The PDK used here is IHP SG13G2 with a modified .lib file: the timing, capacitance and power values were changed, while the .lef, .gds and wire RC files are unchanged. All results below are for the modified .lib, and differ from what the original PDK gives.

<file path="src/rtl/wide_add_sequencer_if.sv">
// Request/response bundle between the issuing logic and wide_add_sequencer.
// With OVERFLOW_FLAG_EN defined, the bundle also carries the signed overflow flag ovf.
interface wide_add_sequencer_if #(
  parameter int unsigned WORDS = 4
);
  localparam int unsigned W = 32 * WORDS;

  logic         start;
  logic         sub;
  logic [W-1:0] a;
  logic [W-1:0] b;
  logic         busy;
  logic         done;
  logic [W-1:0] result;
  logic         cout;
`ifdef OVERFLOW_FLAG_EN
  logic         ovf;

  modport master (output start, sub, a, b, input busy, done, result, cout, ovf);
  modport slave  (input start, sub, a, b, output busy, done, result, cout, ovf);
`else
  modport master (output start, sub, a, b, input busy, done, result, cout);
  modport slave  (input start, sub, a, b, output busy, done, result, cout);
`endif
endinterface

</file>
<file path="src/rtl/wide_add_sequencer.sv">
// Multi-cycle WORDS x 32-bit add/subtract, one word per cycle, LSW first, sharing a single
// 32-bit ripple adder with the carry chained through a register.
// Optional feature: define OVERFLOW_FLAG_EN to add the signed overflow output ovf.
module wide_add_sequencer #(
  parameter int unsigned WORDS = 4
) (
  input logic              clk,
  input logic              rst,
  wide_add_sequencer_if.slave bus
);
  localparam int unsigned W = 32 * WORDS;
  localparam int unsigned IdxW = $clog2(WORDS);
  localparam logic [IdxW-1:0] LastIdx = IdxW'(WORDS - 1);

  typedef enum logic [1:0] {StIdle, StRun, StDone} state_e;

  state_e          state_q, state_d;
  logic [IdxW-1:0] idx_q;
  logic            carry_q;
  logic            sub_q;
  logic [W-1:0]    a_q;
  logic [W-1:0]    b_q;
  logic [W-1:0]    result_q;
  logic            cout_q;

  logic [IdxW+4:0] word_sel;
  logic [31:0]     x;
  logic [31:0]     y;
  logic [32:0]     sum;
  logic            last_word;
  logic            busy;
  logic            done;

`ifdef OVERFLOW_FLAG_EN
  logic            ovf_q;
`endif

  // Shared 32-bit adder on the current word; B is inverted for subtraction.
  always_comb begin
    word_sel  = {idx_q, 5'd0};
    x         = a_q[word_sel +: 32];
    y         = b_q[word_sel +: 32] ^ {32{sub_q}};
    sum       = {1'b0, x} + {1'b0, y} + {32'd0, carry_q};
    last_word = (idx_q == LastIdx);
  end

  // State register.
  always_ff @(posedge clk) begin
    if (rst) begin
      state_q <= StIdle;
    end else begin
      state_q <= state_d;
    end
  end

  // Next-state logic; start is only honoured in idle.
  always_comb begin
    state_d = state_q;
    unique case (state_q)
      StIdle:  if (bus.start) state_d = StRun;
      StRun:   if (last_word) state_d = StDone;
      StDone:  state_d = StIdle;
      default: state_d = StIdle;
    endcase
  end

  // Handshake outputs decoded from registered state only.
  always_comb begin
    busy = 1'b0;
    done = 1'b0;
    unique case (state_q)
      StRun:   busy = 1'b1;
      StDone:  done = 1'b1;
      default: ;
    endcase
  end

  // Operand capture and in-place word-by-word result accumulation.
  always_ff @(posedge clk) begin
    if (rst) begin
      idx_q    <= '0;
      carry_q  <= 1'b0;
      sub_q    <= 1'b0;
      a_q      <= '0;
      b_q      <= '0;
      result_q <= '0;
      cout_q   <= 1'b0;
`ifdef OVERFLOW_FLAG_EN
      ovf_q    <= 1'b0;
`endif
    end else begin
      unique case (state_q)
        StIdle: begin
          if (bus.start) begin
            a_q     <= bus.a;
            b_q     <= bus.b;
            sub_q   <= bus.sub;
            idx_q   <= '0;
            carry_q <= bus.sub;  // +1 of the two's-complement negate
          end
        end
        StRun: begin
          result_q[word_sel +: 32] <= sum[31:0];
          carry_q                  <= sum[32];
          idx_q                    <= idx_q + 1'b1;
          if (last_word) begin
            cout_q <= sum[32];
`ifdef OVERFLOW_FLAG_EN
            ovf_q  <= (x[31] == y[31]) && (sum[31] != x[31]);
`endif
          end
        end
        default: ;
      endcase
    end
  end

  assign bus.busy   = busy;
  assign bus.done   = done;
  assign bus.result = result_q;
  assign bus.cout   = cout_q;
`ifdef OVERFLOW_FLAG_EN
  assign bus.ovf    = ovf_q;
`endif

endmodule

</file>
<file path="src/flat_wrapper.sv">
// flat-port wrapper written by rule: the top's interface ports become plain ports
module wide_add_sequencer_flat 
#(
  parameter int unsigned WORDS = 4
)
  (clk, rst, bus_start, bus_sub, bus_a, bus_b, bus_busy, bus_done, bus_result, bus_cout);
  wide_add_sequencer_if #(.WORDS(WORDS)) bus_i ();
  input logic clk;
  input logic rst;
  input wire logic [$bits(bus_i.start)-1:0] bus_start;
  input wire logic [$bits(bus_i.sub)-1:0] bus_sub;
  input wire logic [$bits(bus_i.a)-1:0] bus_a;
  input wire logic [$bits(bus_i.b)-1:0] bus_b;
  output wire logic [$bits(bus_i.busy)-1:0] bus_busy;
  output wire logic [$bits(bus_i.done)-1:0] bus_done;
  output wire logic [$bits(bus_i.result)-1:0] bus_result;
  output wire logic [$bits(bus_i.cout)-1:0] bus_cout;
  assign bus_i.start = bus_start;
  assign bus_i.sub = bus_sub;
  assign bus_i.a = bus_a;
  assign bus_i.b = bus_b;
  assign bus_busy = bus_i.busy;
  assign bus_done = bus_i.done;
  assign bus_result = bus_i.result;
  assign bus_cout = bus_i.cout;
  wide_add_sequencer #(.WORDS(WORDS)) u_core (.clk(clk), .rst(rst), .bus(bus_i));
endmodule
</file>
<file path="config.mk">
export PLATFORM = ihp-sg13g2
export DESIGN_NAME = wide_add_sequencer_flat
export DESIGN_NICKNAME = d
export VERILOG_FILES = /design/src/rtl/wide_add_sequencer_if.sv /design/src/rtl/wide_add_sequencer.sv /design/src/flat_wrapper.sv
export SDC_FILE = /design/constraint.sdc
export NUM_CORES = 1
export LEC_CHECK = 0
export CORE_UTILIZATION = 25
export CTS_BUF_LIST = sg13g2_buf_4
export DETAILED_ROUTE_END_ITERATION = 8
export DONT_BUFFER_PORTS = 1
export GPL_TIMING_DRIVEN = 0
export LIB_FILES = /design/modified/sg13g2_stdcell_typ_1p20V_25C.lib
export SETUP_SLACK_MARGIN = 0.2
export SYNTH_ARGS = -nofsm -noshare
export SYNTH_HDL_FRONTEND = slang
export SYNTH_SLANG_ARGS = --single-unit
</file>
<file path="constraint.sdc">
create_clock -name clk -period 2.9 [get_ports clk]
set_input_delay 0.58 -clock clk [delete_from_list [all_inputs] [get_ports clk]]
set_output_delay 0.58 -clock clk [all_outputs]
set_load 0.03 [all_outputs]
</file>
<file path="ihp-sg13g2_excerpts/config.mk">
# From ihp-sg13g2/config.mk (excerpt)
# The design's config.mk overrides what is set with ?=.
export DONT_USE_CELLS += \
sg13g2_lgcp_1 \
sg13g2_sighold \
sg13g2_slgcp_1 \
sg13g2_dfrbp_2
export MIN_ROUTING_LAYER    ?= Metal2
export MAX_ROUTING_LAYER    ?= Metal5
</file>
<file path="ihp-sg13g2_excerpts/tech.lef">
# From ihp-sg13g2/lef/sg13g2_tech.lef (excerpt)
LAYER Metal2
  TYPE ROUTING ;
  DIRECTION VERTICAL ;
  PITCH 0.48 ;
  WIDTH 0.20 ;
END Metal2
LAYER Metal3
  TYPE ROUTING ;
  DIRECTION HORIZONTAL ;
  PITCH 0.42 ;
  WIDTH 0.20 ;
END Metal3
LAYER Metal4
  TYPE ROUTING ;
  DIRECTION VERTICAL ;
  PITCH 0.48 ;
  WIDTH 0.20 ;
END Metal4
LAYER Metal5
  TYPE ROUTING ;
  DIRECTION HORIZONTAL ;
  PITCH 0.42 ;
  WIDTH 0.20 ;
END Metal5
# From ihp-sg13g2/lef/sg13g2_stdcell.lef (excerpt)
SITE CoreSite
  CLASS CORE ;
  SIZE 0.48 BY 3.78 ;
END CoreSite
</file>
<file path="ihp-sg13g2_excerpts/setRC.tcl">
# From ihp-sg13g2/setRC.tcl (excerpt)
# kohm/um and pF/um, for estimates until the routed wires are extracted.
set_layer_rc -layer Metal2 -resistance 2.53519E-03 -capacitance 1.69121E-04
set_layer_rc -layer Metal3 -resistance 1.54329E-03 -capacitance 1.82832E-04
set_layer_rc -layer Metal4 -resistance 6.31424E-04 -capacitance 1.66454E-04
set_layer_rc -layer Metal5 -resistance 6.84051E-04 -capacitance 8.57431E-05
set_wire_rc -signal -resistance 2.07259E-03 -capacitance 1.73072E-04
set_wire_rc -clock -resistance 2.48603E-03 -capacitance 1.44812E-04
</file>
<file path="ihp-sg13g2_excerpts/modified/cells.lib">
/* Modified .lib (not the original IHP SG13G2 values) */
/* Excerpt of the modified library that the flow read. It holds, for a selection of cell families,
   the type with the most instances after synthesis of the first run. It also covers part of the
   worst setup path after layout of the first run. Some of that path's arcs have their delay table,
   with only the index points near the path's slews and loads. Where several tables fit an arc's
   edges, the slowest sets its delay; tables that set no delay on this path are left out. The other
   tables are samples, cut to their first index points. Other cells, attributes and tables are
   omitted. */
/* /design/modified/sg13g2_stdcell_typ_1p20V_25C.lib (modified) */
library (sg13g2_stdcell_typ_1p20V_25C) {
  delay_model : table_lookup;
  capacitive_load_unit (1,pf);
  leakage_power_unit : "1pW";
  time_unit : "1ns";
  voltage_unit : "1V";
  nom_voltage : 1.2;
  power_lut_template (POWER_7x7ds1) {
    variable_1 : input_transition_time;
    variable_2 : total_output_net_capacitance;
  }
  lu_table_template (TIMING_DELAY_7x7ds1) {
    variable_1 : input_net_transition;
    variable_2 : total_output_net_capacitance;
  }
  power_lut_template (passive_POWER_7x1ds1) {
    variable_1 : input_transition_time;
  }
  cell (sg13g2_a21oi_1) {
    area : 9.072;
    cell_leakage_power : 65.2519;
    pin (Y) {
      direction : "output";
      function : "!((A1*A2)+B1)";
      internal_power () {
        related_pin : "B1";
        rise_power (POWER_7x7ds1) {
          index_1 ("0.0186, 0.0966");
          index_2 ("0.001, 0.0234, 0.039");
          values ( \
            "0.0030426, 0.00364966, 0.00359366", \
            "0.00296195, 0.00331201, 0.00337718" \
          );
        }
      }
    }
    pin (A1) {
      direction : "input";
      capacitance : 0.00310434;
      rise_capacitance : 0.0030755;
      fall_capacitance : 0.00313318;
    }
    pin (A2) {
      direction : "input";
      capacitance : 0.00314097;
      rise_capacitance : 0.00318869;
      fall_capacitance : 0.00309325;
    }
    pin (B1) {
      direction : "input";
      capacitance : 0.00296464;
      rise_capacitance : 0.00303726;
      fall_capacitance : 0.00289202;
    }
  }
  cell (sg13g2_a21oi_2) {
    area : 14.5152;
    pin (Y) {
      direction : "output";
      function : "!((A1*A2)+B1)";
      timing () {
        related_pin : "B1";
        timing_sense : negative_unate;
        timing_type : combinational;
        when : "(A1 * !A2)";
        cell_fall (TIMING_DELAY_7x7ds1) {
          index_1 ("0.0966, 0.174");
          index_2 ("0.001, 0.0468, 0.078");
          values ( \
            "0.0370947, 0.112789, 0.148161", \
            "0.0468063, 0.145119, 0.186709" \
          );
        }
      }
    }
    pin (A1) {
      direction : "input";
      capacitance : 0.00598743;
      rise_capacitance : 0.00593085;
      fall_capacitance : 0.006044;
    }
    pin (A2) {
      direction : "input";
      capacitance : 0.00626269;
      rise_capacitance : 0.0063565;
      fall_capacitance : 0.00616888;
    }
    pin (B1) {
      direction : "input";
      capacitance : 0.00580931;
      rise_capacitance : 0.0059551;
      fall_capacitance : 0.00566352;
    }
  }
  cell (sg13g2_and2_1) {
    area : 9.072;
    cell_leakage_power : 63.3006;
    pin (X) {
      direction : "output";
      function : "(A*B)";
      timing () {
        related_pin : "A";
        timing_sense : positive_unate;
        timing_type : combinational;
        cell_rise (TIMING_DELAY_7x7ds1) {
          index_1 ("0.0186, 0.0966, 0.174");
          index_2 ("0.001, 0.0234");
          values ( \
            "0.0649715, 0.13238", \
            "0.0965175, 0.16488", \
            "0.117219, 0.186391" \
          );
        }
      }
    }
    pin (A) {
      direction : "input";
      capacitance : 0.0019832;
      rise_capacitance : 0.00198461;
      fall_capacitance : 0.00198178;
    }
    pin (B) {
      direction : "input";
      capacitance : 0.00197817;
      rise_capacitance : 0.00201981;
      fall_capacitance : 0.00193654;
    }
  }
  cell (sg13g2_buf_1) {
    area : 7.2576;
    cell_leakage_power : 45.23;
    pin (X) {
      direction : "output";
      function : "A";
    }
    pin (A) {
      direction : "input";
      capacitance : 0.00269343;
      rise_capacitance : 0.00272835;
      fall_capacitance : 0.00265852;
    }
  }
  cell (sg13g2_buf_16) {
    area : 45.36;
    pin (X) {
      direction : "output";
      function : "A";
      timing () {
        related_pin : "A";
        timing_sense : positive_unate;
        timing_type : combinational;
        cell_rise (TIMING_DELAY_7x7ds1) {
          index_1 ("0.0186, 0.0966");
          index_2 ("0.001, 0.3744, 0.624");
          values ( \
            "0.0565293, 0.131241, 0.175743", \
            "0.0945461, 0.170464, 0.214871" \
          );
        }
      }
    }
    pin (A) {
      direction : "input";
      capacitance : 0.0202894;
      rise_capacitance : 0.0206296;
      fall_capacitance : 0.0199492;
    }
  }
  cell (sg13g2_dfrbpq_1) {
    area : 48.9888;
    cell_leakage_power : 214.417;
    pin (Q) {
      direction : "output";
      function : "IQ";
    }
    pin (CLK) {
      direction : "input";
      capacitance : 0.00326822;
      rise_capacitance : 0.00350383;
      fall_capacitance : 0.00299334;
      internal_power () {
        rise_power (passive_POWER_7x1ds1) {
          index_1 ("0.0186, 0.0966");
          values ( \
            "0.0115991, 0.0111935" \
          );
        }
      }
    }
    pin (D) {
      direction : "input";
      capacitance : 0.00167515;
      rise_capacitance : 0.00166325;
      fall_capacitance : 0.00168707;
    }
    pin (RESET_B) {
      direction : "input";
      capacitance : 0.00600226;
      rise_capacitance : 0.00601398;
      fall_capacitance : 0.00599249;
    }
    ff (IQ,IQN) {
      clear : "RESET_B'";
      clocked_on : "CLK";
      next_state : "D";
    }
  }
  cell (sg13g2_dfrbpq_2) {
    area : 50.8032;
    pin (Q) {
      direction : "output";
      function : "IQ";
      timing () {
        related_pin : "CLK";
        timing_sense : non_unate;
        timing_type : rising_edge;
        cell_rise (TIMING_DELAY_7x7ds1) {
          index_1 ("0.0186, 0.0966");
          index_2 ("0.001, 0.0468, 0.078");
          values ( \
            "0.20265, 0.289486, 0.342193", \
            "0.248084, 0.33491, 0.387576" \
          );
        }
      }
    }
    pin (CLK) {
      direction : "input";
      capacitance : 0.00327929;
      rise_capacitance : 0.0035153;
      fall_capacitance : 0.00300394;
    }
    pin (D) {
      direction : "input";
      capacitance : 0.00167947;
      rise_capacitance : 0.00166773;
      fall_capacitance : 0.00169122;
    }
    pin (RESET_B) {
      direction : "input";
      capacitance : 0.00605425;
      rise_capacitance : 0.00606647;
      fall_capacitance : 0.00604407;
    }
    ff (IQ,IQN) {
      clear : "RESET_B'";
      clocked_on : "CLK";
      next_state : "D";
    }
  }
  cell (sg13g2_inv_1) {
    area : 5.4432;
    cell_leakage_power : 44.1022;
    pin (Y) {
      direction : "output";
      function : "!(A)";
      timing () {
        related_pin : "A";
        timing_sense : negative_unate;
        timing_type : combinational;
        cell_rise (TIMING_DELAY_7x7ds1) {
          index_1 ("0.0186, 0.0966, 0.174");
          index_2 ("0.001, 0.0234");
          values ( \
            "0.0207703, 0.0857459", \
            "0.0402317, 0.128653", \
            "0.0499539, 0.16264" \
          );
        }
      }
    }
    pin (A) {
      direction : "input";
      capacitance : 0.00240866;
      rise_capacitance : 0.00245213;
      fall_capacitance : 0.0023652;
    }
  }
  cell (sg13g2_mux4_1) {
    area : 38.1024;
    cell_leakage_power : 213.889;
    pin (X) {
      direction : "output";
      function : "(A0*(!S0*!S1))+(A1*(S0*!S1))+(A2*(!S0*S1))+(A3*(S0*S1))";
      timing () {
        related_pin : "S0";
        timing_sense : negative_unate;
        timing_type : combinational;
        when : "(A2 * !A3 * S1)";
        cell_fall (TIMING_DELAY_7x7ds1) {
          index_1 ("0.0186, 0.0966, 0.174");
          index_2 ("0.0234, 0.039, 0.0648");
          values ( \
            "0.256474, 0.293885, 0.349909", \
            "0.293165, 0.330675, 0.386918", \
            "0.316572, 0.353675, 0.410085" \
          );
        }
      }
    }
    pin (A0) {
      direction : "input";
      capacitance : 0.00242069;
      rise_capacitance : 0.00245852;
      fall_capacitance : 0.00238286;
    }
    pin (A1) {
      direction : "input";
      capacitance : 0.00240097;
      rise_capacitance : 0.00243648;
      fall_capacitance : 0.00236548;
    }
    pin (A2) {
      direction : "input";
      capacitance : 0.00241951;
      rise_capacitance : 0.00245584;
      fall_capacitance : 0.00238319;
    }
    pin (A3) {
      direction : "input";
      capacitance : 0.00247324;
      rise_capacitance : 0.00250855;
      fall_capacitance : 0.00243793;
    }
    pin (S0) {
      direction : "input";
      capacitance : 0.00717644;
      rise_capacitance : 0.00855267;
      fall_capacitance : 0.0058002;
    }
    pin (S1) {
      direction : "input";
      capacitance : 0.0043657;
      rise_capacitance : 0.00441377;
      fall_capacitance : 0.00431764;
    }
  }
  cell (sg13g2_nand2_1) {
    area : 7.2576;
    cell_leakage_power : 37.373;
    pin (Y) {
      direction : "output";
      function : "!(A*B)";
      internal_power () {
        related_pin : "B";
        rise_power (POWER_7x7ds1) {
          index_1 ("0.0186, 0.0966, 0.174");
          index_2 ("0.001, 0.0234");
          values ( \
            "0.00257032, 0.00276473", \
            "0.00236931, 0.00258536", \
            "0.0025226, 0.0025041" \
          );
        }
      }
    }
    pin (A) {
      direction : "input";
      capacitance : 0.0026262;
      rise_capacitance : 0.00266415;
      fall_capacitance : 0.00258824;
    }
    pin (B) {
      direction : "input";
      capacitance : 0.00271009;
      rise_capacitance : 0.00281739;
      fall_capacitance : 0.00260278;
    }
  }
  cell (sg13g2_nand4_1) {
    area : 10.8864;
    pin (Y) {
      direction : "output";
      function : "!(A*B*C*D)";
      timing () {
        related_pin : "A";
        timing_sense : negative_unate;
        timing_type : combinational;
        cell_fall (TIMING_DELAY_7x7ds1) {
          index_1 ("0.0186, 0.0966, 0.174");
          index_2 ("0.001, 0.0234, 0.039");
          values ( \
            "0.0817133, 0.33778, 0.512962", \
            "0.119096, 0.385386, 0.561225", \
            "0.145435, 0.432925, 0.609871" \
          );
        }
      }
    }
    pin (A) {
      direction : "input";
      capacitance : 0.00261264;
      rise_capacitance : 0.00264125;
      fall_capacitance : 0.00258402;
    }
    pin (B) {
      direction : "input";
      capacitance : 0.00273941;
      rise_capacitance : 0.00282735;
      fall_capacitance : 0.00265146;
    }
    pin (C) {
      direction : "input";
      capacitance : 0.00275645;
      rise_capacitance : 0.00285596;
      fall_capacitance : 0.00265695;
    }
    pin (D) {
      direction : "input";
      capacitance : 0.0027294;
      rise_capacitance : 0.00284036;
      fall_capacitance : 0.00261845;
    }
  }
  cell (sg13g2_nor2_1) {
    area : 7.2576;
    cell_leakage_power : 46.4372;
    pin (Y) {
      direction : "output";
      function : "!(A+B)";
    }
    pin (A) {
      direction : "input";
      capacitance : 0.00261498;
      rise_capacitance : 0.00259047;
      fall_capacitance : 0.00263949;
    }
    pin (B) {
      direction : "input";
      capacitance : 0.00251039;
      rise_capacitance : 0.00257378;
      fall_capacitance : 0.00244699;
    }
  }
  cell (sg13g2_nor3_2) {
    area : 16.3296;
    pin (Y) {
      direction : "output";
      function : "!(A+B+C)";
      timing () {
        related_pin : "B";
        timing_sense : negative_unate;
        timing_type : combinational;
        cell_rise (TIMING_DELAY_7x7ds1) {
          index_1 ("0.0186, 0.0966, 0.174");
          index_2 ("0.001, 0.0468");
          values ( \
            "0.0588747, 0.245149", \
            "0.0812117, 0.271624", \
            "0.0944625, 0.295454" \
          );
        }
      }
    }
    pin (A) {
      direction : "input";
      capacitance : 0.00495333;
      rise_capacitance : 0.00489676;
      fall_capacitance : 0.0050099;
    }
    pin (B) {
      direction : "input";
      capacitance : 0.00494655;
      rise_capacitance : 0.00494513;
      fall_capacitance : 0.00494796;
    }
    pin (C) {
      direction : "input";
      capacitance : 0.00479179;
      rise_capacitance : 0.00493911;
      fall_capacitance : 0.00464446;
    }
  }
  cell (sg13g2_o21ai_1) {
    area : 9.072;
    cell_leakage_power : 93.7136;
    pin (Y) {
      direction : "output";
      function : "!((A1+A2)*B1)";
      timing () {
        related_pin : "A2";
        timing_sense : negative_unate;
        timing_type : combinational;
        cell_rise (TIMING_DELAY_7x7ds1) {
          index_1 ("0.0186, 0.0966");
          index_2 ("0.001, 0.0234, 0.039");
          values ( \
            "0.0538051, 0.199055, 0.297837", \
            "0.0808656, 0.231833, 0.330939" \
          );
        }
      }
    }
    pin (A1) {
      direction : "input";
      capacitance : 0.00367499;
      rise_capacitance : 0.00377596;
      fall_capacitance : 0.00357402;
    }
    pin (A2) {
      direction : "input";
      capacitance : 0.00364125;
      rise_capacitance : 0.00384502;
      fall_capacitance : 0.00343749;
    }
    pin (B1) {
      direction : "input";
      capacitance : 0.0034985;
      rise_capacitance : 0.00359659;
      fall_capacitance : 0.00340041;
    }
  }
  cell (sg13g2_or2_1) {
    area : 9.072;
    cell_leakage_power : 52.8517;
    pin (X) {
      direction : "output";
      function : "(A+B)";
      timing () {
        related_pin : "A";
        timing_sense : positive_unate;
        timing_type : combinational;
        cell_rise (TIMING_DELAY_7x7ds1) {
          index_1 ("0.0186, 0.0966");
          index_2 ("0.001, 0.0234, 0.039");
          values ( \
            "0.057494, 0.124788, 0.169089", \
            "0.095401, 0.163229, 0.207584" \
          );
        }
      }
    }
    pin (A) {
      direction : "input";
      capacitance : 0.00271563;
      rise_capacitance : 0.00270523;
      fall_capacitance : 0.00272601;
    }
    pin (B) {
      direction : "input";
      capacitance : 0.00252683;
      rise_capacitance : 0.00258386;
      fall_capacitance : 0.0024698;
    }
  }
  cell (sg13g2_tiehi) {
    area : 7.2576;
    cell_leakage_power : 47.0335;
    pin (L_HI) {
      direction : "output";
      function : "1";
    }
  }
  cell (sg13g2_xnor2_1) {
    area : 14.5152;
    cell_leakage_power : 142.18;
    pin (Y) {
      direction : "output";
      function : "!(A^B)";
      timing () {
        related_pin : "B";
        timing_sense : non_unate;
        timing_type : combinational;
        cell_rise (TIMING_DELAY_7x7ds1) {
          index_1 ("0.0186, 0.0966, 0.174, 0.3294");
          index_2 ("0.001, 0.0234");
          values ( \
            "0.0655246, 0.250492", \
            "0.10486, 0.30055", \
            "0.12953, 0.348191", \
            "0.162919, 0.431592" \
          );
        }
      }
    }
    pin (A) {
      direction : "input";
      capacitance : 0.00624019;
      rise_capacitance : 0.00627703;
      fall_capacitance : 0.00620335;
    }
    pin (B) {
      direction : "input";
      capacitance : 0.00564802;
      rise_capacitance : 0.00567167;
      fall_capacitance : 0.00562438;
    }
  }
}
</file>
# results with the modified .lib
# Word-level counts from Yosys, hierarchy flattened
# Cells that the tools add are included.
dict set report word_totals {
  inputBits 260
  wordCells 38
  output_inout_bits 131
  ff_bits 391
}
dict set report op_classes {
  reduce_logical 6
  n_eq_ne 5
  bitwise_logic 1
  n_mux 10
  shift 4
  addsub 4
}
# operator n
set ops {}
lappend ops {{variable part select 128 x 8 -> 32 bit} 2}
lappend ops {{bitwise mux 128 bit} 1}
lappend ops {{variable shift 32 x 9 -> 128 bit, first input constant} 1}
lappend ops {{variable part select 32 x 9 -> 128 bit} 1}
lappend ops {{adder 32 x 32 -> 33 bit} 1}
lappend ops {{adder 33 x 1 -> 33 bit} 1}
lappend ops {{XOR 32 bit} 1}
lappend ops {{negator 7 -> 9 bit} 1}
lappend ops {{case mux 2 bit (2 select lines)} 2}
lappend ops {{AND reduction 2 bit} 4}
lappend ops {{two-way mux 2 bit} 3}
lappend ops {{== test 2 bit, second input constant} 2}
lappend ops {{two-way mux 1 bit} 3}
lappend ops {{adder 2 x 1 -> 2 bit, second input constant} 1}
lappend ops {{== test 2 x 1 -> 1 bit, second input constant} 1}
lappend ops {{zero test 2 bit} 1}
lappend ops {{!= test 2 x 1 -> 1 bit, second input constant} 1}
lappend ops {{!= test 2 bit, second input constant} 1}
lappend ops {{case mux 1 bit (2 select lines)} 1}
lappend ops {{nonzero test 2 bit} 1}

# Depth between registers and ports, before layout
# Gate-level depths: netlist of the first run.
dict set report logic_depth {
  ltp_word 6
  mapped_depth 19
  ltp_nobuf 12
}

# Worst setup path before layout of the first run
# OpenSTA, ideal clock, no wires.
dict set report synth_timing {
  path_kind {reg-to-reg}
  start {register u_core.idx_q[1]}
  end {register u_core.result_q[117], in the netlist u_core.bus.result[117]}
  stages_incl_launch_ff 17
  synth_period_minus_slack_ns 2.562
  setup_time_ns 0.150
  t_required_ns 2.750
  path_slack_ns 0.338
  arrival_time_ns 2.412
  path_buffers 4
  path_cell_list {dfrbpq_1 buf_16 mux4_1 buf_8 xnor2_1 nand3_1 nand2b_2 o21ai_1 o21ai_1 nand3_1 buf_4 a21o_1 buf_4 o21ai_1 xor2_1 nand2_2 a21oi_2}
}
dict set report synth_via {
  elab_chain_cells 6
  word_cells_on_any_way 9
  cone_classes {add/sub: 3; shift: 4; mux: 1; bitwise: 1}
}
# element line
set synth_lines {}
lappend synth_lines {{from (decl)} wide_add_sequencer.sv:18} ;# logic [IdxW-1:0] idx_q;
lappend synth_lines {{from (signal assigned)} wide_add_sequencer.sv:105} ;# idx_q <= idx_q + 1'b1;
lappend synth_lines {{variable part select 128 x 8 -> 32 bit} wide_add_sequencer.sv:42} ;# y = b_q[word_sel +: 32] ^ {32{sub_q}};
lappend synth_lines {{XOR 32 bit} wide_add_sequencer.sv:42}
lappend synth_lines {{adder 32 x 32 -> 33 bit} wide_add_sequencer.sv:43} ;# sum = {1'b0, x} + {1'b0, y} + {32'd0, carry_q};
lappend synth_lines {{adder 33 x 1 -> 33 bit} wide_add_sequencer.sv:43}
lappend synth_lines {{variable part select 32 x 9 -> 128 bit} wide_add_sequencer.sv:103} ;# result_q[word_sel +: 32] <= sum[31:0];
lappend synth_lines {{bitwise mux 128 bit *} wide_add_sequencer.sv:103}
lappend synth_lines {{to (signal, indexed assignment)} wide_add_sequencer.sv:103}
lappend synth_lines {{to (decl)} wide_add_sequencer.sv:23} ;# logic [W-1:0] result_q;
# Every way passes the cells marked *; elsewhere a longest branch is shown, timed or not.
# A chain may end at the register's enable or synchronous reset.

# Worst setup path after layout of the first run
dict set report layout_timing {
  start {register u_core.idx_q[0]}
  end {register u_core.result_q[95], in the netlist u_core.bus.result[95]}
}
# The elaborated chain is that of the path after synthesis.

# Cells and area after synthesis of the first run, for the excerpt's cell types
# lib_cell n total_area_um2
set synth_cell_usage {}
lappend synth_cell_usage {nand2_1 643 4666.6}
lappend synth_cell_usage {dfrbpq_1 391 19154.6}
lappend synth_cell_usage {a21oi_1 369 3347.6}
lappend synth_cell_usage {buf_1 193 1400.7}
lappend synth_cell_usage {nor2_1 133 965.3}
lappend synth_cell_usage {o21ai_1 96 870.9}
lappend synth_cell_usage {mux4_1 65 2476.7}
lappend synth_cell_usage {xnor2_1 57 827.4}
lappend synth_cell_usage {inv_1 36 196.0}
lappend synth_cell_usage {and2_1 33 299.4}
lappend synth_cell_usage {nand4_1 14 152.4}
lappend synth_cell_usage {or2_1 13 117.9}
lappend synth_cell_usage {a21oi_2 10 145.2}
lappend synth_cell_usage {buf_16 8 362.9}
lappend synth_cell_usage {tiehi 1 7.3}
lappend synth_cell_usage {{types not in the excerpt (20)} 318 3388.8}
lappend synth_cell_usage {total 2380 38379.5}

# Slew, load and delay along the final worst setup path of the first run
# With extracted wires. A load is pins plus wire; the timer also models wire resistance, so a delay can differ from the table's value at that load.
dict set report layout_path_start {
  path_kind {reg-to-reg}
  launch_clk_at_ns 0.5819
}
# lib_cell pins edges wire_delay_in_ns in_slew_ns fanout output_load_pF cell_delay_ns t_out_ns
set layout_arcs {}
lappend layout_arcs {dfrbpq_2 CLK->Q rise->rise 0.0000 0.0570 1 0.0226 0.2658 0.8478}
lappend layout_arcs {buf_16 A->X rise->rise 0.0004 0.0700 2 0.0358 0.0884 0.9365}
lappend layout_arcs {buf_16 A->X rise->rise 0.0014 0.0252 4 0.0646 0.0721 1.0099}
lappend layout_arcs {buf_16 A->X rise->rise 0.0011 0.0296 2 0.0429 0.0700 1.0810}
lappend layout_arcs {buf_8 A->X rise->rise 0.0005 0.0248 1 0.0124 0.0640 1.1456}
lappend layout_arcs {buf_8 A->X rise->rise 0.0001 0.0202 2 0.0586 0.0784 1.2241}
lappend layout_arcs {mux4_1 S0->X rise->fall 0.0038 0.0420 1 0.0355 0.2959 1.5238}
lappend layout_arcs {buf_8 A->X fall->fall 0.0014 0.1245 4 0.0169 0.1160 1.6412}
lappend layout_arcs {xnor2_1 B->Y fall->rise 0.0001 0.0260 2 0.0122 0.1618 1.8031}
lappend layout_arcs {xnor2_1 B->Y rise->rise 0.0001 0.1796 2 0.0159 0.2771 2.0804}
lappend layout_arcs {nand4_1 B->Y rise->fall 0.0004 0.2416 1 0.0070 0.2621 2.3428}
lappend layout_arcs {buf_1 A->X fall->fall 0.0001 0.1956 2 0.0122 0.1398 2.4828}
lappend layout_arcs {nor3_2 B->Y fall->rise 0.0002 0.0510 1 0.0094 0.1027 2.5856}
lappend layout_arcs {nand4_1 B->Y rise->fall 0.0002 0.0938 1 0.0086 0.2262 2.8119}
lappend layout_arcs {a21oi_2 B1->Y fall->rise 0.0001 0.1861 3 0.0242 0.1575 2.9695}
lappend layout_arcs {a21oi_2 B1->Y rise->fall 0.0006 0.1338 2 0.0100 0.0588 3.0289}
lappend layout_arcs {o21ai_1 A2->Y fall->rise 0.0001 0.0512 1 0.0063 0.0999 3.1289}
lappend layout_arcs {nand4_1 A->Y rise->fall 0.0001 0.0923 1 0.0174 0.3109 3.4399}
lappend layout_arcs {buf_2 A->X fall->fall 0.0005 0.3151 4 0.0389 0.2102 3.6506}
lappend layout_arcs {a21oi_2 A1->Y fall->rise 0.0011 0.0801 1 0.0031 0.0644 3.7161}
dict set report layout_capture {
  arrival_time_ns 3.7161
  t_required_ns 3.3005
  path_slack_ns -0.4156
}

# results with the modified .lib
==> results of run 1 <==
[report_power, final]
group          switching (µW)  internal [µW]
Clock                    1640           1890
Combinational            1190           1190
Sequential                162           7960
[cell type report]
class	instances	area, µm²
Inverter	36	198
Buffer	233	2510
Timing Repair Buffer	423	4480
Multi-Input combinational cell	1719	17800
Clock buffer	97	1410
Fill cell	10000	104000
Clock inverter	37	249
Sequential cell	391	19200
Tie cell	391	2840
[worst reg2reg max path: stages (launching register included)]
cell and delay, ns:
dfrbpq_2 0.27, buf_16 0.09, buf_16 0.07, buf_16 0.07, buf_8 0.06, buf_8 0.08
mux4_1 0.30, buf_8 0.12, xnor2_1 0.16, xnor2_1 0.28, nand4_1 0.26, buf_1 0.14
nor3_2 0.10, nand4_1 0.23, a21oi_2 0.16, a21oi_2 0.06, o21ai_1 0.10, nand4_1 0.31
buf_2 0.21, a21oi_2 0.07
[cells in the mapped netlist, types with 19 or more instances]
master / n / area share (%)
nor2b_1: 19 / 0.45
xnor2_1: 57 / 2.2
dfrbpq_1: 391 / 50
nor2_1: 133 / 2.5
mux4_1: 65 / 6.5
o21ai_1: 96 / 2.3
a21oi_1: 369 / 8.7
nor3_1: 72 / 1.7
nand2b_1: 29 / 0.69
buf_2: 19 / 0.45
nand3_1: 61 / 1.4
and2_1: 33 / 0.78
buf_1: 193 / 3.6
inv_1: 36 / 0.51
nand2_1: 643 / 12
[kinds of logic after synthesis]
group                     after synthesis  synth area share, %
AOI/OAI and AO/OA                     519                 12.8
xor gates and xnor gates               66                 2.50
buffers and inverters                 269                 6.16
DFF                                   391                 49.9
muxes                                  65                 6.45
other                                   1               0.0189
and+or+nand+nor                      1069                 22.1
[through the flow]
step	instances	TNS, ns	total power (µW)	setup slack [ns]
finish	3327	-23.19	14000	-0.416
global route	3327	-43.98	14400	-0.575
CTS	3255	-4.07	13800	-0.175
detailed placement	2928	-333.05	9990	-2.99
global placement	2770	-28.80	9840	-0.583
floorplan	2770	0	9360	0.338
[flip-flops by register name (all words and copies together) (netlist names)]
register / flops
u_core.a_q: 128
u_core.b_q: 128
u_core.bus.cout: 1
u_core.bus.result: 128
u_core.carry_q: 1
u_core.idx_q: 2
u_core.state_q: 2
u_core.sub_q: 1
[timing repair]
action / in CTS / in global routing
setup buffers: 193 / 70
endpoints found under the hold margin: 0 / 0
setup endpoints to repair: 134 / 129
resized for setup: 255 / 155
pin swaps: 114 / 96
[path summary, 6_finish.rpt]
check,from,to,slack (ns),cells past startpoint
min,bus_a[82],u_core.a_q[82]$_SDFFE_PP0P_,0.12,2
max reg2reg,u_core.idx_q[0]$_SDFFE_PP0P_,u_core.bus.result[95]$_SDFFE_PP0P_,-0.42,19
min reg2reg,u_core.b_q[84]$_SDFFE_PP0P_,u_core.b_q[84]$_SDFFE_PP0P_,0.37,2
max,u_core.idx_q[0]$_SDFFE_PP0P_,u_core.bus.result[95]$_SDFFE_PP0P_,-0.42,19
[layout by cell type (no fill, tap or decap), drive strengths merged, types with 6 or more instances in the layout]
master	instances
xor2	9
nor2b	19
or4	8
nand4	14
nor2	133
o21ai	96
and3	6
or3	6
a21oi	379
nand2	656
mux4	65
nor4	15
and2	33
or2	14
a22oi	13
tiehi	391
inv	73
dfrbpq	391
a221oi	16
xnor2	57
nor3	72
nand2b	30
buf	753
nand3	61
a21o	15
[per-layer routing]
layer	routed length (µm)	global-route usage, %	part of all wire (%)
Metal4	6520	0.354	4.7
Metal3	64500	16.2	46
Metal5	700	0.100	0.50
Metal2	68200	22.2	49
==> key figures, run 1 <==
CTS
  • Root buf cell: buf_4
  • Clock net sink count: 391
  • Clock transition at path regs: 0.06 ns
  • Number of CTS-inserted buffers: 86
  • Maximum buffer depth of the clock tree: 3
  • Insertion delay to the later sink of the worst-skew pair: 0.58 ns
  • Hold-fix buffers at CTS: 0
  • TritonCTS clock tree: done
  • H-tree lvl count: 4

Timing
  • Min cycle time layout: 3.32 ns
  • Fraction of the cycle the final worst path needs: 114%
  • Headroom to the max-slew limit: 81.2%
  • Final worst slack: -0.416 ns
  • WHS: 0.122 ns
  • Transition at the pin with the smallest max-transition slack: 0.472 ns
  • Number of max-slew violations in the final report: 0
  • Maximum clock frequency: 302 MHz
  • RSZ-0062 raised after global routing: yes
  • Setup violators final: 102
  • Clock Skew: 0.0495 ns
  • Number of max-fanout violations in the final report: 1
  • Number of endpoints with negative hold slack in the final report: 0

Place
  • PortBufs: 0
  • Placed Area: 0.0424 mm²
  • GPL Wtd Cong: 0.558
  • Detailed Place HPWL: 114 mm

Cells and area
  • Layout cell share with drive strength beyond 1: 15.9%
  • Post-layout instance area: 0.0487 mm²
  • Layout Nets: 3,541
  • Layout Area Growth over Synthesis: 26.8%
  • Layout Utilization: 31.9%
  • Antenna Cells: 0

Power
  • Pleak: 5.22 µW
  • Worst ir drop on vdd: 13,900 µV
  • PD cells: 289 mW/mm²

Logic synthesis
  • Synthesized area divided by synthesized cell count: 16.1 µm²
  • Post-synthesis cell count: 2,380
  • Predominant post-synthesis flop cell: dfrbpq_1
  • Seq cells post-synth: 391
  • Sequential cell area fraction in the yosys report: 49.9%
  • Post-synth design cell area: 0.0384 mm²
  • Count of distinct cell types in the synthesized netlist: 35
  • Total of warnings raised by yosys: 1

Floorplan
  • Cell Rows: 103
  • DIE AREA: 0.182 mm²
  • Die boundary height: 427 µm
  • Core region area: 0.152 mm²
  • Initial cell density of the core: 25.2%
  • I/O pin cnt: 391
  • Width of the chip: 427 µm
  • Num tapcells: 0

Route
  • First drt pass iteration count: 5
  • Avg WL per Cell: 42.0 µm
  • DRC: 0
  • DRT Wirelength: 140 mm
  • Post-route ant nets: 0
  • Routed via count divided by cell count: 6.11
  • Via count: 20.3k
  • DR iter-0 viols: 1,604

Setup path
  • Data required time of the worst path: 3.30 ns
  • Total buffers and inverters traversed by the critical path: 8
  • Crit-path slowest cell: nand4_1
  • CP Capture Type: register
  • Startpoint types: register
  • CP Max Fanout: 4
  • Top Family by Delay on Critical Path: simple AND/OR/NAND/NOR gates
  • Critical path start-end classification: register to register
  • Crit path DAT: 3.72 ns
  • Delay contributed by the slowest stage of the critical path: 0.31 ns
  • Cells traversed along the worst timing path: buf_16, buf_16, buf_16, buf_8, buf_8, mux4_1, buf_8, xnor2_1, xnor2_1, nand4_1, buf_1, nor3_2, nand4_1, a21oi_2, a21oi_2, o21ai_1, nand4_1, buf_2, a21oi_2

Worst hold path
  • Worst hold-check path type: input port to register

Global route
  • Number of global-route vias before repair: 19.7k
  • Overall overflow remaining after global route: 0
  • Antenna violations before repair: 3
  • First-pass GRT wire length: 184 mm
  • Global-route usage over all layers: 9.58%
  • Pin count of the biggest net entering global routing: 17

Outcome
  • Result of the run: finished, violations left
  • Violations in the final reports: max-fanout violations, negative setup slack

Job
  • Number of max-cap violations: 0
No activity file was read; power rests on OpenSTA's default activity.
==> run 2: changes to the inputs <==
--- a/config.mk
+++ b/config.mk
@@ -5,6 +5,7 @@
 export SDC_FILE = /design/constraint.sdc
 export NUM_CORES = 1
 export LEC_CHECK = 0
+export ABC_AREA = 1
 export CORE_UTILIZATION = 25
 export CTS_BUF_LIST = sg13g2_buf_4
 export DETAILED_ROUTE_END_ITERATION = 8
# results with the modified .lib
==> run 2 against run 1 <==
  * The run still ends with max-fanout violations, negative setup slack unresolved
  * Cell area is 10% lower
  * Power is 1.9% higher
  * Cell count is 6.5% lower
  * Sequential power is 2% higher
  * Via count is 12% lower
  * Highest routed layer unchanged
==> key figures, run 2 <==
Setup path
  • CP Capture Type: register (unchanged)
  • CP startpoint: u_core.idx_q[1]$_SDFFE_PP0P_ (was u_core.idx_q[0]$_SDFFE_PP0P_)
  • Depth of the worst register-to-register path: 37 (was 19)
  • R2r endpoint: u_core.bus.result[29]$_SDFFE_PP0P_ (was u_core.bus.result[95]$_SDFFE_PP0P_)
  • Delay contributed by the slowest stage of the critical path: 0.26 ns (was 0.31 ns)
  • Most frequent CP cell: nor2b_2
  • Crit path DAT: 3.49 ns (was 3.72 ns)
  • Crit-path slowest cell: dfrbpq_2 (was nand4_1)
  • Startpoint of the worst register-to-register path: u_core.idx_q[1]$_SDFFE_PP0P_ (was u_core.idx_q[0]$_SDFFE_PP0P_)
  • Critical path start-end classification: register to register (unchanged)
  • CP Max Fanout: 6 (was 4)
  • Data required time of the worst path: 3.30 ns (about the same)
  • Setup slack of the worst register-to-register path: -0.20 ns (was -0.42 ns)
  • Startpoint types: register (unchanged)

Cells and area
  • Sequential cell area: 0.0192 mm² (unchanged)
  • Area of combinational cells with multiple inputs: 0.0153 mm² (was 0.0178 mm²)
  • Most common cell after layout, fill and taps aside: nor2_1 (was nand2_1)
  • Layout Nets: 3,322 (was 3,541)
  • Layout cell share with drive strength beyond 1: 13.7% (was 15.9%)
  • Filler cell count: 9,667 (was 10.0k)
  • Leading cell types in the layout, fill and taps excluded: 706 x nor2_1, 391 x tiehi, 389 x dfrbpq_1 (was 607 x nand2_1, 452 x buf_1, 391 x tiehi)
  • Layout Area Growth over Synthesis: 21.3% (was 26.8%)
  • Layout Utilization: 30.5% (was 31.9%)
  • Antenna Cells: 0 (unchanged)

Floorplan
  • Width of the chip: 415 µm (was 427 µm)
  • Initial cell density of the core: 25.2% (about the same)
  • Core region area: 0.143 mm² (was 0.152 mm²)
  • I/O pin cnt: 391 (unchanged)
  • Die boundary height: 415 µm (was 427 µm)
  • DIE AREA: 0.172 mm² (was 0.182 mm²)
  • Num tapcells: 0 (unchanged)
  • Cell Rows: 100 (was 103)

Timing
  • Number of endpoints with negative hold slack in the final report: 0 (unchanged)
  • Transition at the pin with the smallest max-transition slack: 0.457 ns (was 0.472 ns)
  • RSZ-0062 raised after global routing: yes (unchanged)
  • Headroom to the max-slew limit: 81.8% (was 81.2%)
  • Final worst slack: -0.195 ns (was -0.416 ns)
  • Number of max-slew violations in the final report: 0 (unchanged)
  • Clock Skew: 0.0347 ns (was 0.0495 ns)
  • Fraction of the cycle the final worst path needs: 107% (was 114%)
  • Min cycle time layout: 3.10 ns (was 3.32 ns)
  • Setup violators final: 56 (was 102)
  • Number of max-fanout violations in the final report: 1 (unchanged)
  • Maximum clock frequency: 323 MHz (was 302 MHz)

Logic synthesis
  • Total of warnings raised by yosys: 1 (unchanged)
  • Portion of netlist area occupied by mux cells: 0% (was 6.45%)
  • Largest family of logic cells by synthesized area: simple AND/OR/NAND/NOR gates (unchanged)
  • Simple-gate share of the synthesized area: 33.0% (was 22.1%)
  • Count of distinct cell types in the synthesized netlist: 26 (was 35)
  • Sequential cell area fraction in the yosys report: 53.1% (was 49.9%)
  • Largest area contributor in the synthesized netlist: dfrbpq_1 (unchanged)
  • Seq cells post-synth: 391 (unchanged)
  • Count leader, synth: nor2_1 (was nand2_1)
  • Leading post-synthesis cells by instance count: 724 x nor2_1, 394 x nor3_1, 391 x dfrbpq_1 (was 643 x nand2_1, 391 x dfrbpq_1, 369 x a21oi_1)
  • Predominant post-synthesis flop cell: dfrbpq_1 (unchanged)
  • Cell types occupying the most area after synthesis: dfrbpq_1 53%, nor2_1 15%, nor3_1 9.9% (was dfrbpq_1 50%, nand2_1 12%, a21oi_1 8.7%)
  • Compound-cell area share of the yosys netlist: 5.03% (was 12.8%)
  • Xor/xnor cell area share of the yosys netlist: 2.50% (about the same)
  • Post-synthesis cell count: 2,340 (was 2,380)
  • Share of the synthesized area in the top cell type: 53.1% (was 49.9%)
  • Synthesized area divided by synthesized cell count: 15.4 µm² (was 16.1 µm²)
  • Post-synth design cell area: 0.0361 mm² (was 0.0384 mm²)

Worst hold path
  • Worst hold-check path type: input port to register (unchanged)
  • Worst hold endpoint: u_core.b_q[63]$_SDFFE_PP0P_ (was u_core.a_q[82]$_SDFFE_PP0P_)
  • Instance count along the most critical hold path: 2 (unchanged)
  • Hold_sp: bus_b[63] (was bus_a[82])

Outcome
  • Result of the run: finished, violations left (unchanged)
  • Violations in the final reports: max-fanout violations, negative setup slack (unchanged)

CTS
  • Number of CTS-inserted buffers: 88 (was 86)
  • Insertion delay to the later sink of the worst-skew pair: 0.57 ns (was 0.58 ns)
  • TritonCTS clock tree: done (unchanged)
  • Clock net sink count: 391 (unchanged)
  • Root buf cell: buf_4 (unchanged)
  • Maximum buffer depth of the clock tree: 3 (unchanged)
  • H-tree lvl count: 4 (unchanged)
  • Clock transition at path regs: 0.06 ns (about the same)

Power
  • PD cells: 327 mW/mm² (was 289 mW/mm²)
  • Pleak: 4.99 µW (was 5.22 µW)
  • Worst ir drop on vdd: 6040 µV (was 13,900 µV)
  • Power Total: 14,300 µW (was 14,000 µW)

Route
  • DRT Wirelength: 128 mm (was 140 mm)
  • DRC: 0 (unchanged)
  • Via count: 17.8k (was 20.3k)
  • DR iter-0 viols: 1,281 (was 1,604)
  • First drt pass iteration count: 5 (unchanged)
  • Post-route ant nets: 0 (unchanged)
  • Avg WL per Cell: 41.0 µm (was 42.0 µm)
  • Routed via count divided by cell count: 5.74 (was 6.11)

Global route
  • Overall overflow remaining after global route: 0 (unchanged)
  • Global-route usage over all layers: 9.47% (was 9.58%)
  • First-pass GRT wire length: 171 mm (was 184 mm)
  • Pin count of the biggest net entering global routing: 17 (unchanged)
  • Antenna violations before repair: 1 (was 3)
  • Number of global-route vias before repair: 18.2k (was 19.7k)

Job
  • Number of max-cap violations: 0 (unchanged)

Place
  • GPL Wtd Cong: 0.538 (was 0.558)
  • Detailed Place HPWL: 107 mm (was 114 mm)
  • PortBufs: 0 (unchanged)
  • Worst Setup Slack post-DPL: -1.76 ns (was -2.99 ns)
-- run 2: cell types whose count changed after synthesis, moves of 67 or more --
| cell | delta |
|---|---|
| a21oi_1 | -328 |
| a22oi_1 | +111 |
| buf_1 | -68 |
| inv_1 | +67 |
| nand2_1 | -620 |
| nor2_1 | +591 |
| nor2b_1 | +145 |
| nor3_1 | +322 |
| o21ai_1 | -90 |
-- run 2: area by class of cell --
| cell class | count | share of cell area (%) |
|---|---|---|
| Buffer | 167 | 3.99 |
| Clock buffer | 97 | 3.22 |
| Clock inverter | 41 | 0.610 |
| Inverter | 114 | 1.62 |
| Multi-Input combinational cell | 1667 | 34.9 |
| Sequential cell | 391 | 43.8 |
| Tie cell | 391 | 6.49 |
| Timing Repair Buffer | 242 | 5.41 |
-- run 2: metrics by stage --
step           area (µm²)  instances  hold WS [ns]  TNS (ns)
2_1_floorplan       38900       2730         0.310         0
3_3_place_gp        38900       2730         0.323    -14.00
3_5_place_dp        40000       2883         0.327   -100.79
4_1_cts             43000       3080        0.0566     -4.03
5_1_grt             43700       3110    0.00000605    -20.78
6_report            43700       3110         0.123     -6.14
-- run 2: how the worst max path moves through the flow --
stage,cells after the start,to,slack [ns]
final,37,u_core.bus.result[29]$_SDFFE_PP0P_,-0.20
after global routing,39,u_core.bus.result[29]$_SDFFE_PP0P_,-0.40
after detailed placement,29,u_core.bus.result[126]$_SDFFE_PP0P_,-1.76
after global placement,32,u_core.bus.result[58]$_SDFFE_PP0P_,-0.43
after floorplan,35,u_core.bus.result[122]$_SDFFE_PP0P_,0.30
after CTS,38,u_core.bus.result[123]$_SDFFE_PP0P_,-0.18
-- run 2: critical path, delay by kind of cell, from the launching register on --
kind	cells	cell delay, ns
and+or+nand+nor	29	1.99
buffers and inverters	6	0.41
DFF	1	0.26
xor gates and xnor gates	1	0.19
AOI/OAI and AO/OA	1	0.09
-- run 2: what timing repair did --
| item | CTS | global route |
|---|---|---|
| pin swaps | 34 | 31 |
| endpoints found under the hold margin | 0 | 12 |
| endpoints found under the setup margin | 104 | 94 |
| hold buffers | 0 | 12 |
| cloned | 0 | 0 |
| gates resized for setup | 137 | 86 |
| setup buffers | 59 | 16 |
-- run 2: power breakdown --
| part | switching [µW] | internal, µW |
|---|---|---|
| Clock | 1660 | 1890 |
| Sequential | 215 | 8080 |
| Combinational | 1140 | 1340 |
| Total | 3010 | 11300 |
-- run 2: layer usage --
layer | vias to the layer above | GRT usage [%] | routed length (µm)
Metal2 | 8344 | 22.3 | 63900
Metal4 | 12 | 0.504 | 5150
Metal3 | 462 | 15.7 | 58300
Metal5 | - | 0 | 119
Metal1 | 9024 | - | -
-- run 2: cell families after synthesis --
| group | after synthesis |
|---|---|
| other cells | 1 |
| xor+xnor | 62 |
| flops | 391 |
| buf+inv | 281 |
| simple gates | 1431 |
| compound gates | 174 |
==> run 3: changes to the inputs <==
--- a/config.mk
+++ b/config.mk
@@ -6,6 +6,7 @@
 export NUM_CORES = 1
 export LEC_CHECK = 0
 export ABC_AREA = 1
+export CORE_ASPECT_RATIO = 1.4
 export CORE_UTILIZATION = 25
 export CTS_BUF_LIST = sg13g2_buf_4
 export DETAILED_ROUTE_END_ITERATION = 8
# results with the modified .lib
==> run 3 against run 2 <==
  * The flow still finishes with violations (max-fanout violations, negative setup slack)
  * Hold slack gained 0.0039 ns
  * First-iteration DRC count shrank 8.2%
  * Via count is 1.6% higher
  * Critical endpoint is now u_core.bus.result[41]$_SDFFE_PP0P_
  * Largest cell class unchanged
==> key figures, run 3 (same netlist as run 2, synthesis figures left out) <==
Place
  • GPL Wtd Cong: 0.533 (was 0.538)
  • PortBufs: 0 (unchanged)
  • Detailed Place HPWL: 104 mm (was 107 mm)
  • Placed Area: 0.0400 mm² (about the same)

Job
  • Number of max-cap violations: 0 (unchanged)

Floorplan
  • Core region area: 0.143 mm² (about the same)
  • Num tapcells: 0 (unchanged)
  • DIE AREA: 0.172 mm² (about the same)
  • Die boundary height: 484 µm (was 415 µm)
  • Width of the chip: 356 µm (was 415 µm)
  • Initial cell density of the core: 25.2% (about the same)
  • Cell Rows: 118 (was 100)
  • I/O pin cnt: 391 (unchanged)

Power
  • PD cells: 325 mW/mm² (was 327 mW/mm²)
  • Pleak: 4.96 µW (was 4.99 µW)
  • Power Total: 14,300 µW (about the same)
  • Worst ir drop on vdd: 4870 µV (was 6040 µV)

Timing
  • Maximum clock frequency: 303 MHz (was 323 MHz)
  • Fraction of the cycle the final worst path needs: 114% (was 107%)
  • Number of max-slew violations in the final report: 0 (unchanged)
  • Final worst slack: -0.399 ns (was -0.195 ns)
  • Headroom to the max-slew limit: 82.6% (was 81.8%)
  • Number of max-fanout violations in the final report: 1 (unchanged)
  • Clock Skew: 0.0423 ns (was 0.0347 ns)
  • RSZ-0062 raised after global routing: yes (unchanged)
  • Min cycle time layout: 3.30 ns (was 3.10 ns)
  • Transition at the pin with the smallest max-transition slack: 0.436 ns (was 0.457 ns)
  • Number of endpoints with negative hold slack in the final report: 0 (unchanged)
  • Setup violators final: 71 (was 56)

CTS
  • Hold-fix buffers at CTS: 0 (unchanged)
  • H-tree lvl count: 4 (unchanged)
  • Clock net sink count: 391 (unchanged)
  • Clock transition at path regs: 0.06 ns (about the same)
  • Insertion delay to the later sink of the worst-skew pair: 0.57 ns (about the same)
  • TritonCTS clock tree: done (unchanged)
  • Root buf cell: buf_4 (unchanged)
  • Number of CTS-inserted buffers: 83 (was 88)
  • Maximum buffer depth of the clock tree: 3 (unchanged)

Global route
  • First-pass GRT wire length: 169 mm (was 171 mm)
  • Number of global-route vias before repair: 18.2k (about the same)
  • Overall overflow remaining after global route: 0 (unchanged)
  • Antenna violations before repair: 1 (unchanged)
  • Global-route usage over all layers: 9.43% (was 9.47%)
  • Pin count of the biggest net entering global routing: 17 (unchanged)

Cells and area
  • Most common cell after layout, fill and taps aside: nor2_1 (unchanged)
  • Antenna Cells: 0 (unchanged)
  • Layout Nets: 3,358 (was 3,322)
  • Layout Area Growth over Synthesis: 22.6% (was 21.3%)
  • Layout Utilization: 30.9% (was 30.5%)
  • Leading cell types in the layout, fill and taps excluded: 702 x nor2_1, 391 x tiehi, 389 x dfrbpq_1 (was 706 x nor2_1, 391 x tiehi, 389 x dfrbpq_1)
  • Post-layout instance area: 0.0442 mm² (was 0.0437 mm²)
  • Layout cell share with drive strength beyond 1: 14.5% (was 13.7%)

Setup path
  • Crit path DAT: 3.68 ns (was 3.49 ns)
  • Top Family by Delay on Critical Path: buffers and inverters (was simple AND/OR/NAND/NOR gates)
  • Delay contributed by the slowest stage of the critical path: 0.26 ns (about the same)
  • Most frequent CP cell: buf_1 (was nor2b_2)
  • Startpoint types: register (unchanged)
  • Critical path start-end classification: register to register (unchanged)
  • Data required time of the worst path: 3.28 ns (was 3.30 ns)
  • Total buffers and inverters traversed by the critical path: 23 (was 6)
  • CP Capture Type: register (unchanged)
  • CP Max Fanout: 6 (unchanged)
  • Crit-path slowest cell: dfrbpq_2 (unchanged)

Route
  • Post-route ant nets: 0 (unchanged)
  • Routed via count divided by cell count: 5.76 (was 5.74)
  • First drt pass iteration count: 5 (unchanged)
  • DR iter-0 viols: 1,176 (was 1,281)
  • DRT Wirelength: 127 mm (was 128 mm)
  • Via count: 18.1k (was 17.8k)
  • DRC: 0 (unchanged)
  • Avg WL per Cell: 40.3 µm (was 41.0 µm)

Outcome
  • Result of the run: finished, violations left (unchanged)
  • Violations in the final reports: max-fanout violations, negative setup slack (unchanged)

Worst hold path
  • Worst hold-check path type: input port to register (unchanged)
[run 3: changes by cell type in the layout (fill, tap and decap cells not counted), sizes merged]
cell,before,now
buf,490,543
dlygate4sd3,12,0
inv,155,152
[run 3: path summary, 6_finish.rpt]
check	start	slack, ns	to	depth (start not counted)
min	bus_a[32]	0.13	u_core.a_q[32]$_SDFFE_PP0P_	2
max reg2reg	u_core.idx_q[1]$_SDFFE_PP0P_	-0.40	u_core.bus.result[41]$_SDFFE_PP0P_	39
max	u_core.idx_q[1]$_SDFFE_PP0P_	-0.40	u_core.bus.result[41]$_SDFFE_PP0P_	39
min reg2reg	u_core.a_q[125]$_SDFFE_PP0P_	0.34	u_core.a_q[125]$_SDFFE_PP0P_	2
[run 3: worst register-to-register path: cells and delay by family, from the launching register on]
kind	cells	stage delay, ns
DFF	1	0.26
buffers and inverters	23	1.65
xor gates and xnor gates	2	0.27
and+or+nand+nor	13	0.86
AOI/OAI and AO/OA	1	0.06
[run 3: per-stage QoR]
step	hold slack (ns)	std cells	setup TNS (ns)	worst slack, ns
4_1_cts	0.0629	3130	-9.16	-0.250
2_1_floorplan	0.310	2730	0	0.300
5_1_grt	0.00367	3148	-33.17	-0.600
3_3_place_gp	0.323	2730	-17.82	-0.496
3_5_place_dp	0.326	2880	-92.76	-1.61
6_report	0.127	3148	-15.11	-0.399
[run 3: cell type report]
cell class                      instances  area (µm²)
Inverter                              114         713
Clock inverter                         38         243
Sequential cell                       391       19200
Timing Repair Buffer                  283        2710
Multi-Input combinational cell       1667       15300
Buffer                                167        1810
Clock buffer                           97        1410
Fill cell                            9606       98800
Tie cell                              391        2840
[run 3: layer usage]
metal | vias to the layer above | wire (µm) | track usage [%]
Metal5 | - | 220 | 0.0675
Metal4 | 8 | 7110 | 1.04
Metal3 | 594 | 55000 | 14.7
Metal2 | 8400 | 64600 | 22.6
Metal1 | 9117 | - | -
[run 3: what timing repair did]
item | in CTS | in global routing
pin swaps | 49 | 43
setup buffers | 115 | 13
setup endpoints to repair | 100 | 97
resized for setup | 137 | 117
[run 3: power breakdown]
group          switching, µW  internal (µW)
Sequential               200           8070
Clock                   1640           1880
Combinational           1170           1380
Total                   3010          11300
